## src/rtl/cpu.sv

```systemverilog
// -----------------------------------------------------------------------------
// cpu : single-cycle 8-bit accumulator-style processor
//
// Each rising clock edge executes the instruction found in the internal
// 16-word ROM at the current PC. Every piece of architectural state is
// exported so the processor can be watched from outside.
//
// Ports
//   clk          in   1  rising-edge clock
//   reset        in   1  asynchronous active-high; clears PC, R0-R3 and carry
//   Instruction  out  8  ROM word at the current PC (combinational)
//   PC           out  4  program counter (registered)
//   R0..R3       out  8  general registers (registered)
//   ALUResult    out  8  result of the current instruction (combinational)
//   CarryOut     out  1  carry/borrow flag (registered)
//
// Instruction fields: opcode=[7:4], rd=[3:2], rs=[1:0], imm2=[1:0], addr4=[3:0]
// There is no handshake: one instruction retires on every edge outside reset.
// -----------------------------------------------------------------------------
module cpu (
  input  logic       clk,
  input  logic       reset,
  output logic [7:0] Instruction,
  output logic [3:0] PC,
  output logic [7:0] R0,
  output logic [7:0] R1,
  output logic [7:0] R2,
  output logic [7:0] R3,
  output logic [7:0] ALUResult,
  output logic       CarryOut
);

  typedef enum logic [3:0] {
    OP_NOP  = 4'h0,
    OP_ADD  = 4'h1,
    OP_SUB  = 4'h2,
    OP_AND  = 4'h3,
    OP_OR   = 4'h4,
    OP_XOR  = 4'h5,
    OP_NOT  = 4'h6,
    OP_MOV  = 4'h7,
    OP_INC  = 4'h8,
    OP_DEC  = 4'h9,
    OP_SHL  = 4'hA,
    OP_SHR  = 4'hB,
    OP_LDI  = 4'hC,
    OP_JMP  = 4'hD,
    OP_JC   = 4'hE,
    OP_HALT = 4'hF
  } opcode_e;

  // Architectural state
  logic [3:0] r_pc;
  logic [7:0] r_regs [4];
  logic       r_carry;

  // Decode / datapath
  logic [7:0] w_instr;
  opcode_e    w_opcode;
  logic [1:0] w_rd;
  logic [1:0] w_rs;
  logic [7:0] w_a;
  logic [7:0] w_b;
  logic [8:0] w_sum;
  logic [8:0] w_diff;
  logic [7:0] w_result;
  logic       w_reg_we;
  logic       w_carry_we;
  logic       w_carry_next;
  logic [3:0] w_pc_next;

  // Program ROM
  always_comb begin
    w_instr = 8'h00;
    case (r_pc)
      4'd0:  w_instr = 8'hC3;  // LDI R0,3
      4'd1:  w_instr = 8'hC6;  // LDI R1,2
      4'd2:  w_instr = 8'h11;  // ADD R0,R1
      4'd3:  w_instr = 8'h78;  // MOV R2,R0
      4'd4:  w_instr = 8'hAA;  // SHL R2,R2
      4'd5:  w_instr = 8'h29;  // SUB R2,R1
      4'd6:  w_instr = 8'h5E;  // XOR R3,R2
      4'd7:  w_instr = 8'h6F;  // NOT R3,R3
      4'd8:  w_instr = 8'h8C;  // INC R3
      4'd9:  w_instr = 8'h1E;  // ADD R3,R2
      4'd10: w_instr = 8'hEC;  // JC 12
      4'd11: w_instr = 8'h00;  // NOP
      4'd12: w_instr = 8'h94;  // DEC R1
      4'd13: w_instr = 8'h31;  // AND R0,R1
      4'd14: w_instr = 8'hFF;  // HALT
      default: w_instr = 8'h00;
    endcase
  end

  assign w_opcode = opcode_e'(w_instr[7:4]);
  assign w_rd     = w_instr[3:2];
  assign w_rs     = w_instr[1:0];

  // Both operands come from the pre-edge register file, so rd==rs is safe.
  assign w_a    = r_regs[w_rd];
  assign w_b    = r_regs[w_rs];
  assign w_sum  = {1'b0, w_a} + {1'b0, w_b};
  // Bit 8 of the 9-bit difference is set exactly when a < b (borrow).
  assign w_diff = {1'b0, w_a} - {1'b0, w_b};

  always_comb begin
    w_result     = 8'h00;
    w_reg_we     = 1'b0;
    w_carry_we   = 1'b0;
    w_carry_next = r_carry;
    w_pc_next    = r_pc + 4'd1;
    case (w_opcode)
      OP_NOP: ;
      OP_ADD: begin
        w_result     = w_sum[7:0];
        w_reg_we     = 1'b1;
        w_carry_we   = 1'b1;
        w_carry_next = w_sum[8];
      end
      OP_SUB: begin
        w_result     = w_diff[7:0];
        w_reg_we     = 1'b1;
        w_carry_we   = 1'b1;
        w_carry_next = w_diff[8];
      end
      OP_AND: begin w_result = w_a & w_b; w_reg_we = 1'b1; end
      OP_OR:  begin w_result = w_a | w_b; w_reg_we = 1'b1; end
      OP_XOR: begin w_result = w_a ^ w_b; w_reg_we = 1'b1; end
      OP_NOT: begin w_result = ~w_b;      w_reg_we = 1'b1; end
      OP_MOV: begin w_result = w_b;       w_reg_we = 1'b1; end
      OP_INC: begin
        w_result     = w_a + 8'd1;
        w_reg_we     = 1'b1;
        w_carry_we   = 1'b1;
        w_carry_next = (w_a == 8'hFF);
      end
      OP_DEC: begin
        w_result     = w_a - 8'd1;
        w_reg_we     = 1'b1;
        w_carry_we   = 1'b1;
        w_carry_next = (w_a == 8'h00);
      end
      OP_SHL: begin
        w_result     = {w_b[6:0], 1'b0};
        w_reg_we     = 1'b1;
        w_carry_we   = 1'b1;
        w_carry_next = w_b[7];
      end
      OP_SHR: begin
        w_result     = {1'b0, w_b[7:1]};
        w_reg_we     = 1'b1;
        w_carry_we   = 1'b1;
        w_carry_next = w_b[0];
      end
      OP_LDI: begin w_result = {6'b0, w_instr[1:0]}; w_reg_we = 1'b1; end
      OP_JMP: w_pc_next = w_instr[3:0];
      OP_JC:  if (r_carry) w_pc_next = w_instr[3:0];
      OP_HALT: w_pc_next = r_pc;  // sticky until reset
      default: ;
    endcase
  end

  always_ff @(posedge clk or posedge reset) begin
    if (reset) begin
      r_pc    <= 4'd0;
      r_carry <= 1'b0;
      for (int i = 0; i < 4; i++) r_regs[i] <= 8'h00;
    end else begin
      r_pc <= w_pc_next;
      if (w_carry_we) r_carry <= w_carry_next;
      if (w_reg_we)   r_regs[w_rd] <= w_result;
    end
  end

  assign Instruction = w_instr;
  assign PC          = r_pc;
  assign R0          = r_regs[0];
  assign R1          = r_regs[1];
  assign R2          = r_regs[2];
  assign R3          = r_regs[3];
  assign ALUResult   = w_result;
  assign CarryOut    = r_carry;

endmodule

```

## config.mk

```make
export PLATFORM = ihp-sg13g2
export DESIGN_NAME = cpu
export DESIGN_NICKNAME = d
export VERILOG_FILES = /design/src/rtl/cpu.sv
export SDC_FILE = /design/constraint.sdc
export NUM_CORES = 1
export LEC_CHECK = 0
export BUFFER_PORTS_ARGS = -buffer_cell sg13g2_buf_2
export CELL_PAD_IN_SITES_DETAIL_PLACEMENT = 0
export CELL_PAD_IN_SITES_GLOBAL_PLACEMENT = 1
export CORE_ASPECT_RATIO = 0.8
export CORE_MARGIN = 18
export CORE_UTILIZATION = 52
export CTS_BUF_LIST = sg13g2_buf_8
export DETAILED_ROUTE_END_ITERATION = 8
export HOLD_SLACK_MARGIN = 0.1
export PLACE_DENSITY = 0.94
export SLEW_MARGIN = 20
export SYNTH_ARGS = -nofsm -noshare
export SYNTH_HDL_FRONTEND = slang
export SYNTH_SLANG_ARGS = --single-unit
```

## constraint.sdc

```tcl
create_clock -name clk -period 6.1 [get_ports clk]
set_input_delay 0.61 -clock clk [delete_from_list [all_inputs] [get_ports clk]]
set_output_delay 0.61 -clock clk [all_outputs]
set_load 0.005 [all_outputs]
```

After elaboration in Yosys (flattened, before gate mapping)

Memories as Yosys holds them, arrays and structs flattened.
Index checks and enable logic that the tools add are counted.

Register bits after elaboration: 37
ROM bits: 128
Bits of input ports: 2
Output and inout bits: 53
Word-level logic and storage cells: 58
Memories kept: 1

Add/subtract/negate cells: 5
Magnitude comparators: 3
Eq/ne operators: 16
Mux-type cells: 15
Bitwise logic cells: 6
Reduce and logical (&&, ||, !) cells: 6

Memory list:

| memory          | depth | width | read ports | clocked after memory_dff | wr ports | RTL line | RTL |
|---|---|---|---|---|---|---|---|
| (no name shown) | 16    | 8     | 1          | 0                        | 0        | 75       | `case (r_pc)` |

Operators by type and width:

| kind                                                                  | count |
|---|---|
| 8-bit case mux with 12 select lines                                   | 1 |
| 8-bit 2-to-1 mux                                                      | 5 |
| 8-bit binary-select mux with 2-bit select                             | 2 |
| 32-bit bitwise mux                                                    | 1 |
| 4-bit equality test, second input constant                            | 8 |
| 8-bit demux with 2-bit select                                         | 1 |
| 4-bit by 3-bit equality test with 1-bit output, second input constant | 4 |
| 4-bit case mux with 3 select lines                                    | 1 |
| 12-bit OR reduction                                                   | 1 |
| 8-bit by 8-bit adder with 9-bit output                                | 1 |
| 8-bit by 8-bit subtractor with 9-bit output                           | 1 |
| 8-bit by 1-bit adder with 8-bit output, second input constant         | 1 |
| 8-bit AND                                                             | 1 |
| 4-bit by 2-bit equality test with 1-bit output, second input constant | 2 |
| 8-bit equality test, second input constant                            | 1 |
| 8-bit zero test                                                       | 1 |
| 8-bit inverter                                                        | 1 |
| 8-bit bitwise OR                                                      | 1 |
| 8-bit by 1-bit subtractor with 8-bit output, second input constant    | 1 |
| 8-bit XOR                                                             | 1 |
| 3-bit greater-or-equal comparator, second input constant              | 2 |
| 2-bit inverter with 3-bit output                                      | 2 |
| 1-bit case mux with 6 select lines                                    | 1 |
| 6-bit nonzero test                                                    | 1 |
| 8 further kinds                                                       | 9 |

Longest topological paths before layout

Gate-level depths: netlist of run 1.
An unclocked memory read counts as a cell.

Depth in word-level cells: 8
Mapped depth: 16
Mapped depth without buffers: 10

Worst setup path before layout of run 1

Ideal clock, no wire load.

Kind: reg-to-output
From: register r_pc[0], in the netlist PC[0]
To: output ALUResult[5]
Arrival time: 1,779 ps
Data required time: 5,490 ps
Path slack: 3,711 ps
Cell stages (with the launch flop): 15
Buffers on the path: 4
Path through: dfrbpq_1 buf_16 buf_16 nand2b_2 buf_8 o21ai_1 o21ai_1 mux4_1 buf_8 inv_1 nor2_2 nor2_1 xnor2_1 a221oi_1 nand3b_1

Cells in the longest elaborated chain, start to end: 7
Elaborated cells on any way between the ends: 30
Those cells by class: add/sub: 4; eq/ne: 12; mux: 7; bitwise: 6; memory: 1

Ends and longest elaborated chain:

| item                                                                      | RTL line | RTL |
|---|---|---|
| start: declaration                                                        | 53       | `logic [3:0] r_pc;` |
| start signal: assignment                                                  | 169      | `r_pc <= w_pc_next;` |
| memory read 16 x 8 bit *                                                  | --       |  |
| 2-bit inverter with 3-bit output (on tied branches)                       | 100, 101 |  |
| 8-bit binary-select mux with 2-bit select (on tied branches)              | 100, 101 |  |
| 8-bit 2-to-1 mux (on tied branches) (2 in a row)                          | 100, 101 |  |
| 8-bit by 1-bit subtractor with 8-bit output, or another cell as far along | 138      | `w_result = w_a - 8'd1;` |
| 8-bit case mux with 12 select lines *                                     | 112      | `case (w_opcode)` |
| end: declaration                                                          | 29       | `output logic [7:0] ALUResult,` |

Every way passes the cells marked *; elsewhere a longest branch is shown, timed or not. The select of a mux whose other input is x is not followed.

Worst setup path after layout of run 1

From: register r_pc[0], in the netlist PC[0]
To: output ALUResult[6]

Same word-level chain as after synthesis.

==> run_results.csv, run 1 <==
group,metric,value,unit
clock_network,clock-sinks,37,
finish,postLayoutCellArea,9700,um2
critical_path,path_class,"reg -> out",
worst_hold_path,holdCritStartpoint,"R1[2]",
clock_network,insertion_delay,0.18,ns
finish,area_growth,0.0374,%
grt,grt_pass1_wl,41600,um
synthesis,yosys.area_share.simple,35.4,%
finish,nets,821,
clock_network,cts.htree.levels,3,
clock_network,cts_inserted_buffers,9,
placement,gp_congestion,0.620,
critical_path,r2r_slack,2.85,ns
power_and_ir_drop,total_power,0.511,mW
synthesis,syn_avg_cell_area,12.6,um2
critical_path,startpoint_type,"flop",
clock_network,cts_tree,"done",
sta,slew_headroom,79.2,%
finish,antennaDiodeCount,0,
drt,vias_per_cell,7.60,
floorplan,die_area,29800,um2
synthesis,yosysSeqAreaShare,18.7,%
clock_network,cts_buffer_depth,2,
synthesis,synth_warnings,1,
synthesis,yosysTopAreaCell,"dfrbpq_1",
placement,hpwl,21200,um
critical_path,required,5.49,ns
critical_path,crit_arrival,3.26,ns
synthesis,ys_ff_latch,37,
synthesis,synthXorXnorAreaFrac,2.70,%
synthesis,synth.distinct_cells,41,
drt,drc_errors,0,
critical_path,crit_path_frequent_cell,"buf_1",
critical_path,crit_buf_inv,4,
run,cap_violations,0,
placement,place_area,9470,um2
floorplan,num_rows,32,
synthesis,syn_inst,767,
drt,drtIter0Drc,675,
placement,pre_cts_slack,2.55,ns
sta,worst_slack,2.23,ns
critical_path,startpoint,"PC[0]",
power_and_ir_drop,power.density,52.7,nW/um2
clock_network,cts_root_buffer,"buf_8",
grt,gr-usage-all-layers,12.3,%
finish,fillCellCount,1111,
sta,worst_pin_slew,0.522,ns
synthesis,yosysMostFrequentCell,"nor2_1",
grt,grt_max_degree,9,
sta,drv_slew,0,
sta,setup_tns,0,ns
sta,fin_crit_sh,63.5,%
floorplan,die_height,158,um
drt,ant_nets,0,
sta,grt_setup_unrepaired,"false",
grt,antenna_found_initial,0,
floorplan,io_pins,55,
critical_path,end_kind,"primary output",
sta,finalHoldViolations,0,
sta,fmax,258,MHz
floorplan,tap_cells,0,
worst_hold_path,min_path_type,"reg -> reg",
clock_network,cts_resized,0,
power_and_ir_drop,p_leak,587,nW
clock_network,cts_hold_buf,0,
synthesis,synth_top_area_share,18.7,%
grt,grt_pass1_vias,5874,
critical_path,critPathTopFamily,"simple AND/OR/NAND/NOR gates",
synthesis,synth_area_leaders,"dfrbpq_1 19%, mux2_1 8.1%, o21ai_1 5.4%",
floorplan,core,18400,um2
critical_path,reg2reg_from,"PC[0]",
synthesis,synthMuxAreaShare,8.65,%
drt,dr.pass1.iters,5,
synthesis,synth-compound-area-share,20.3,%
synthesis,ys.flop_type,"dfrbpq_1",
floorplan,die_w,189,um
critical_path,slowest_delay,0.37,ns
placement,numPortBuffers,54,
finish,layout-drive-gt1-share,11.5,%
clock_network,postCtsSetupBuffers,0,
synthesis,syn-cell-area,9690,um2
critical_path,path_cells,"buf_1 -> buf_1 -> nand3b_1 -> a21oi_2 -> a22oi_1 -> and3_1 -> buf_1 -> nand2_1 -> nand3_1 -> o21ai_1 -> mux2_1 -> nand4_1 -> buf_2",
drt,wl,27000,um
critical_path,cpMaxStageDelayCell,"o21ai_1",
synthesis,synth_common_cells,"65 x nor2_1, 59 x nand2_1, 58 x o21ai_1",
outcome,outcome,"finished clean",
sta,period_minus_slack,3.87,ns
sta,hold_ws,0.350,ns
critical_path,cp_max_fo,8,
power_and_ir_drop,peakVddDrop,1.33,mV
sta,clock_skew,0.00491,ns
grt,grt_overflow,0,
clock_network,clk_pin_slew,0.03,ns
sta,setup_viol,0,
drt,vias,6234,
synthesis,synth_nets,769,
synthesis,synth_comb_area_leader,"simple AND/OR/NAND/NOR gates",
floorplan,initial_core_util,52.7,%
drt,wl_per_cell,32.9,um
sta,drv_fanout,0,
==> tightest hold or removal path: stages, from the launching register on <==
cell	delay, ns
dfrbpq_1	0.21
nor2_1	0.07
a21oi_1	0.04
==> cell type report <==
cell class	instances	area, um2	share of cell area, %
Sequential cell	37	1810	18.7
Clock inverter	3	16.3	0.168
Timing Repair Buffer	124	998	10.3
Inverter	28	156	1.61
Clock buffer	9	212	2.19
Multi-Input combinational cell	619	6500	67.0
==> where the power goes <==
group	internal, mW	switching, mW
Combinational	0.000669	0.00358
Clock	0.110	0.0743
Sequential	0.322	0
==> worst paths after layout <==
| path | endpoint | depth (start not counted) |
|---|---|---|
| worst max-delay path | ALUResult[6] | 13 |
| worst min-delay path | R1[2] | 2 |
| worst max register to register | R0[6] | 13 |
| worst min register to register | R1[2] | 2 |
| max in group asynchronous | R2[6] | 4 |
| min in group asynchronous | R1[7] | 2 |
==> flip-flops by register name (all words and copies together) (netlist names) <==
name	count
CarryOut	1
R2	8
R3	8
R0	8
R1	8
PC	4
==> cell families (layout without fill, tap and decap cells) <==
kind of cell / count (synthesis) / in the layout
AO/OA/AOI/OAI: 190 / 190
buffers and inverters: 111 / 164
XOR/XNOR: 18 / 18
flip-flops: 37 / 37
multiplexers: 45 / 45
AND/OR/NAND/NOR: 366 / 366
==> per-stage QoR <==
stage | util [%] | instances
6_report | 52.7 | 820
2_1_floorplan | - | 767
5_1_grt | 52.7 | 820
4_1_cts | 52.7 | 820
3_3_place_gp | 51.4 | 808
3_5_place_dp | 51.4 | 808
==> metal layers <==
metal / vias up / routed length (um) / track usage [%]
Metal1: 2846 / - / -
Metal2: 2823 / 10900 / 29.3
Metal3: 509 / 12700 / 20.0
Metal4: 56 / 2860 / 0.925
Metal5: - / 414 / 0.244
==> cell usage in the layout, fill, tap and decap left out, drive strengths merged <==
cell type | synthesis | final
a21o | 9 | 9
a21oi | 56 | 56
a221oi | 20 | 20
a22oi | 47 | 47
and2 | 30 | 30
and3 | 14 | 14
and4 | 4 | 4
buf | 83 | 133
dfrbpq | 37 | 37
inv | 28 | 31
mux2 | 44 | 44
mux4 | 1 | 1
nand2 | 62 | 62
nand2b | 25 | 25
nand3 | 43 | 43
nand3b | 14 | 14
nand4 | 12 | 12
nor2 | 72 | 72
nor2b | 25 | 25
nor3 | 27 | 27
nor4 | 13 | 13
o21ai | 58 | 58
or2 | 11 | 11
or3 | 8 | 8
or4 | 6 | 6
xnor2 | 15 | 15
xor2 | 3 | 3
No activity file was read; power rests on OpenSTA's default activity.
==> run 2, diff against run 1 <==
--- a/config.mk
+++ b/config.mk
@@ -5,16 +5,17 @@
 export SDC_FILE = /design/constraint.sdc
 export NUM_CORES = 1
 export LEC_CHECK = 0
+export ABC_AREA = 1
 export BUFFER_PORTS_ARGS = -buffer_cell sg13g2_buf_2
 export CELL_PAD_IN_SITES_DETAIL_PLACEMENT = 0
 export CELL_PAD_IN_SITES_GLOBAL_PLACEMENT = 1
 export CORE_ASPECT_RATIO = 0.8
 export CORE_MARGIN = 18
-export CORE_UTILIZATION = 52
+export CORE_UTILIZATION = 41
 export CTS_BUF_LIST = sg13g2_buf_8
 export DETAILED_ROUTE_END_ITERATION = 8
 export HOLD_SLACK_MARGIN = 0.1
-export PLACE_DENSITY = 0.94
+export PLACE_DENSITY = 0.85
 export SLEW_MARGIN = 20
 export SYNTH_ARGS = -nofsm -noshare
 export SYNTH_HDL_FRONTEND = slang
==> constraint.sdc (replaced) <==
create_clock -name clk -period 3.1 [get_ports clk]
set_input_delay 0.31 -clock clk [delete_from_list [all_inputs] [get_ports clk]]
set_output_delay 0.31 -clock clk [all_outputs]
set_load 0.005 [all_outputs]
==> run 2 against run 1 <==
Against the previous run:
- setup slack lost 2.0 ns
- first-iteration DRC count shrank 62%
- sequential cell count is the same
- clock skew shrank 0.0018 ns
- synthesized cell count shrank 27%
- critical endpoint is now ALUResult[7]
- largest cell class unchanged
- largest power group unchanged
- highest routed layer is now Metal4
==> run_results.csv, run 2 <==
group,metric,value,unit
clock_network,cts.htree.levels,3,
grt,grt_pass1_wl,25600,um
placement,hpwl,13100,um
drt,wl_per_cell,25.3,um
sta,hold_ws,0.338,ns
power_and_ir_drop,peakVddDrop,6.27,mV
worst_hold_path,worstHoldPathCells,2,
finish,layout-drive-gt1-share,22.4,%
synthesis,ys.flop_type,"dfrbpq_1",
drt,wl,16500,um
outcome,outcome,"finished clean",
finish,area_growth,12.1,%
power_and_ir_drop,comb_power_share,0.8,%
sta,finalHoldViolations,0,
clock_network,cts_inserted_buffers,9,
grt,grt_pass1_vias,3926,
worst_hold_path,whs_endpoint,"R1[7]",
finish,final_cell_mix,"101 x nand2_1, 74 x inv_1, 62 x o21ai_1, 59 x nor2_1, 59 x buf_2",
critical_path,end_kind,"primary output",
floorplan,die_area,26100,um2
floorplan,io_pins,55,
sta,worst_pin_slew,0.673,ns
power_and_ir_drop,switchingPower,0.149,mW
placement,place_area,6810,um2
power_and_ir_drop,internal_power,0.852,mW
grt,grt_overflow,0,
critical_path,cpMaxStageDelayCell,"dfrbpq_1",
clock_network,insertion_delay,0.17,ns
power_and_ir_drop,p_clk_share,35.9,%
critical_path,r2r-end,"R0[7]",
synthesis,synth_area_leaders,"dfrbpq_1 28%, nand2_1 11%, o21ai_1 8.7%",
worst_hold_path,min_path_type,"reg -> reg",
finish,final_util,47.2,%
critical_path,cp_max_fo,8,
power_and_ir_drop,p_leak,533,nW
critical_path,crit_buf_inv,4,
finish,antennaDiodeCount,0,
grt,antenna_found_initial,0,
floorplan,initial_core_util,42.1,%
clock_network,clk_pin_slew,0.03,ns
floorplan,die_w,176,um
sta,setup_tns,0,ns
floorplan,num_rows,29,
power_and_ir_drop,seq_power_share,63.4,%
sta,fin_crit_sh,91.8,%
synthesis,syn-cell-area,6450,um2
placement,gp_congestion,0.509,
finish,fillCellCount,999,
sta,fmax,351,MHz
sta,setup_viol,0,
clock_network,cts_root_buffer,"buf_8",
synthesis,yosysMostFrequentCell,"nand2_1",
finish,layout_commonest_cell,"nand2_1",
critical_path,ff2ff_path_depth,25,
run,cap_violations,0,
power_and_ir_drop,sw_frac_of_total,14.9,%
synthesis,ys_ff_latch,37,
sta,clock_skew,0.00310,ns
grt,gr-usage-all-layers,8.50,%
floorplan,core,15300,um2
critical_path,path_cells,"buf_2 -> nand2_2 -> nand2_2 -> nand2_1 -> nand2_2 -> inv_1 -> nand2_2 -> nor2_1 -> nor2_1 -> nand2_2 -> buf_1 -> a21oi_2 -> nor2_2 -> nand2_1 -> nand3_1 -> nand3_1 -> nand2_1 -> nand2_1 -> xnor2_1 -> nor2_1 -> nor2b_1 -> nand3_1 -> buf_2",
finish,postLayoutCellArea,7230,um2
critical_path,crit_arrival,2.54,ns
critical_path,required,2.79,ns
worst_hold_path,holdCritStartpoint,"R1[7]",
clock_network,clock-sinks,37,
drt,vias,3994,
finish,nets,653,
power_and_ir_drop,power.density,139,nW/um2
critical_path,r2r_slack,0.49,ns
critical_path,path_class,"reg -> out",
sta,drv_fanout,0,
clock_network,cts_buffer_depth,2,
synthesis,yosysSeqAreaShare,28.1,%
critical_path,startpoint_type,"flop",
synthesis,syn_inst,559,
synthesis,synth.distinct_cells,35,
synthesis,synth_warnings,1,
clock_network,cts_tree,"done",
critical_path,reg2reg_from,"PC[1]",
sta,slew_headroom,73.2,%
sta,period_minus_slack,2.85,ns
synthesis,synth_common_cells,"101 x nand2_1, 71 x inv_1, 62 x o21ai_1",
synthesis,yosysTopAreaCell,"dfrbpq_1",
synthesis,synth_nets,561,
drt,drtIter0Drc,255,
drt,drc_errors,0,
drt,vias_per_cell,6.13,
floorplan,tap_cells,0,
synthesis,syn_avg_cell_area,11.5,um2
critical_path,crit_path_frequent_cell,"nand2_2",
synthesis,synth_top_area_share,28.1,%
floorplan,die_height,148,um
drt,dr.pass1.iters,5,
sta,drv_slew,0,
grt,grt_max_degree,9,
critical_path,critPathTopFamily,"simple AND/OR/NAND/NOR gates",
placement,numPortBuffers,54,
drt,ant_nets,0,
critical_path,slowest_delay,0.21,ns
run 2: changes by cell type in the layout (fill, tap and decap cells not counted), sizes merged, moves of 27 or more:
cell and delta:
a21oi -33, a22oi -36, and2 -27, inv +59
mux2 -41, nand2 +82
run 2: repair_timing:
action / CTS / global route
hold buffers: 0 / 0
endpoints found under the setup margin: 0 / 5
resized for setup: 0 / 7
setup buffers: 0 / 21
run 2: area by class of cell:
cell class / instances / area, um2 / share of cell area [%]
Inverter: 87 / 528 / 7.30
Timing Repair Buffer: 106 / 893 / 12.3
Sequential cell: 37 / 1820 / 25.1
Multi-Input combinational cell: 410 / 3760 / 52.1
Clock buffer: 9 / 212 / 2.94
Clock inverter: 3 / 16.3 / 0.226
run 2: per-layer routing:
metal / up-vias / track usage (%) / wire length [um]
Metal5: - / 0 / 0
Metal4: 0 / 0.0176 / 535
Metal3: 105 / 14.9 / 8110
Metal2: 1875 / 19.7 / 7870
Metal1: 2014 / - / -
run 2: worst max path at each step:
stage,slack [ns],cells past startpoint,startpoint,to
finish,0.25,23,PC[1],ALUResult[7]
floorplan,0.87,24,PC[1],ALUResult[7]
CTS,0.02,18,PC[1],ALUResult[4]
global route,-0.002,21,PC[0],ALUResult[5]
detailed placement,0.23,18,PC[0],ALUResult[4]
global placement,0.26,19,PC[1],ALUResult[7]
run 2: metrics by stage:
stage               setup WS (ns)  power [mW]  std cells
floorplan                   0.875       0.645        559
global placement            0.256       0.648        619
detailed placement          0.233       0.648        619
CTS                        0.0243        1.01        631
global route             -0.00191        1.03        652
finish                      0.253        1.00        652
run 2: kinds of logic after synthesis:
kind of cell	share of synthesized area, %
mux	0.844
xor+xnor	2.93
simple gates	39.4
flops	28.1
compound gates	15.1
buf+inv	13.6
run 2: worst reg2reg max path, stage delays in order (launching register included):
cell and delay, ns:
dfrbpq_1 0.21, buf_2 0.14, nand2_2 0.08, nand2_2 0.08
nand2_1 0.06, nand2_2 0.12, inv_1 0.06, nand2_2 0.15
nor2_1 0.09, nor2_1 0.06, nand2_2 0.05, buf_1 0.18
a21oi_2 0.12, nor2_2 0.09, nand2_1 0.07, nand3_1 0.06
nand3_1 0.14, nand2_1 0.07, nand2_1 0.07, xnor2_1 0.08
nor2_1 0.06, nor2b_1 0.07, nand3_1 0.13, buf_1 0.15
nand2_2 0.05, nand2_2 0.05
run 2: power groups by stage:
stage / clock (mW) / combinational (mW) / sequential, mW
finish: 0.359 / 0.00794 / 0.635
global placement: 0 / 0.00792 / 0.640
CTS: 0.367 / 0.00822 / 0.634
floorplan: 0 / 0.00450 / 0.640
detailed placement: 0 / 0.00822 / 0.640
global route: 0.383 / 0.00905 / 0.634
==> run 3, diff against run 2 <==
==> constraint.sdc (replaced) <==
create_clock -name clk -period 2.6 [get_ports clk]
set_input_delay 0.26 -clock clk [delete_from_list [all_inputs] [get_ports clk]]
set_output_delay 0.26 -clock clk [all_outputs]
set_load 0.005 [all_outputs]
==> run 3 against run 2 <==
Against the previous run:
- the flow now finishes with violations (negative setup slack)
- clock skew up 0.0045 ns
- global-route usage increased by 0.34 points
- setup slack got worse by 0.26 ns
- core utilization increased by 5.3 points
- register-to-register slack got worse by 0.39 ns
- sequential power up 19%
- non-clock buffer count is 76 higher
- largest cell class unchanged
- largest power group unchanged
- highest routed layer is now Metal5
==> run_results.csv, run 3 (synthesis gave the netlist of run 2 again) <==
group,metric,value,unit
finish,antennaDiodeCount,0,
drt,wl_per_cell,24.4,um
sta,slew_headroom,84.0,%
placement,hpwl,13200,um
critical_path,cp_max_fo,7,
critical_path,required,2.34,ns
sta,finalHoldViolations,0,
finish,layout_commonest_cell,"buf_1",
outcome,outcome,"finished with violations",
outcome,violations,"negative setup slack",
clock_network,cts_buffer_depth,2,
finish,layout-drive-gt1-share,26.0,%
critical_path,startpoint_type,"flop",
sta,drv_slew,0,
sta,fmax,383,MHz
sta,drv_fanout,0,
sta,setup_tns,-0.00802,ns
floorplan,die_height,148,um
floorplan,tap_cells,0,
sta,grt_setup_unrepaired,"true",
sta,period_minus_slack,2.61,ns
grt,grt_pass1_vias,4017,
critical_path,crit_arrival,2.35,ns
power_and_ir_drop,power.density,150,nW/um2
grt,grt_overflow,0,
floorplan,die_area,26100,um2
critical_path,path_class,"reg -> out",
power_and_ir_drop,peakVddDrop,2.88,mV
finish,instances_no_fill,728,
power_and_ir_drop,p_leak,495,nW
sta,worst_slack,-0.00802,ns
floorplan,io_pins,55,
sta,fin_crit_sh,100,%
critical_path,end_kind,"primary output",
finish,area_growth,24.6,%
clock_network,clock-sinks,37,
floorplan,initial_core_util,42.1,%
drt,vias_per_cell,6.12,
clock_network,clk_pin_slew,0.03,ns
placement,gp_congestion,0.506,
run,cap_violations,0,
drt,dr.pass1.iters,5,
grt,gr-usage-all-layers,8.85,%
floorplan,core,15300,um2
clock_network,cts_root_buffer,"buf_8",
clock_network,cts_tree,"done",
floorplan,num_rows,29,
clock_network,cts.htree.levels,3,
clock_network,insertion_delay,0.18,ns
placement,dp_cells,630,
worst_hold_path,min_path_type,"reg -> reg",
drt,ant_nets,0,
drt,wl,17800,um
placement,numPortBuffers,54,
drt,drtIter0Drc,335,
drt,vias,4458,
floorplan,die_w,176,um
grt,grt_pass1_wl,26600,um
sta,setup_viol,1,
clock_network,cts_inserted_buffers,9,
drt,drc_errors,0,
grt,grt_max_degree,9,
sta,clock_skew,0.00764,ns
finish,nets,729,
grt,antenna_found_initial,0,
finish,final_cell_mix,"104 x buf_1, 93 x nand2_1, 69 x inv_1, 65 x buf_2, 62 x o21ai_1",
sta,worst_pin_slew,0.402,ns
## run 3: cell count changes in the layout (fill, tap and decap cells not counted), moves of 6 or more
cell and delta:
buf_1 +58, buf_8 +7, buf_2 +6, nor2_1 -9, nand2_2 +8, nor2_2 +9
nand2_1 -8
## run 3: metal layers
metal	vias to the layer above	global-route usage, %	routed length, um
Metal4	4	0	1360
Metal5	-	0	46
Metal3	227	14.6	7960
Metal1	2167	-	-
Metal2	2060	21.6	8380
## run 3: repair_timing
item	CTS	global route
cloned	0	0
resized for setup	6	38
pin swaps	11	37
endpoints found under the hold margin	0	0
setup endpoints to repair	9	15
hold buffers	0	0
setup buffers	35	51
## run 3: per-stage QoR
| stage | cell area (um2) | setup WS, ns | util (%) | power [mW] | hold slack, ns |
|---|---|---|---|---|---|
| global route | 8040 | -0.189 | 52.5 | 1.23 | 0.355 |
| finish | 8040 | -0.00802 | 52.5 | 1.20 | 0.340 |
| floorplan | 6450 | 0.425 | - | 0.769 | 0.308 |
| CTS | 7470 | 0.00418 | 48.8 | 1.20 | 0.328 |
| detailed placement | 6910 | -0.0213 | 45.1 | 0.773 | 0.333 |
| global placement | 6910 | 0.0217 | 45.1 | 0.773 | 0.329 |
## run 3: final timing paths
path	endpoint	depth (start not counted)	startpoint	slack (ns)
min in group asynchronous	R3[6]	2	reset	0.42
max in group asynchronous	R1[0]	4	reset	1.72
worst max-delay path	ALUResult[6]	20	PC[0]	-0.008
worst min-delay path	CarryOut	2	CarryOut	0.34
worst min register to register	CarryOut	2	CarryOut	0.34
worst max register to register	R0[6]	26	PC[0]	0.10
## run 3: final cells by class
type                       count  area (um2)
fill                         944        7270
multi-input combinational    410        3840
sequential                    37        1820
timing repair buffer         182        1610
inverter                      87         548
clock buffer                   9         212
clock inverter                 3        16.3
## run 3: worst max-delay path, stage by stage (launching register included)
cell and delay [ns]:
dfrbpq_2 0.23, buf_8 0.10, nand2_2 0.09, nand2_2 0.06, nand2_1 0.06, nand2_2 0.09, nand2_2 0.16, buf_1 0.12
inv_1 0.06, a22oi_1 0.08, and2_1 0.14, inv_2 0.07, nor2_1 0.07, nor2_2 0.08, nand4_1 0.14, o21ai_1 0.07
xnor2_1 0.09, a22oi_1 0.11, nand4_1 0.15, buf_2 0.11, buf_2 0.08
## run 3: report_power, final
group / total (mW) / switching [mW] / internal (mW)
sequential: 0.757 / 0 / 0.757
clock: 0.435 / 0.177 / 0.258
combinational: 0.00978 / 0.00812 / 0.00157
total: 1.20 / 0.185 / 1.02
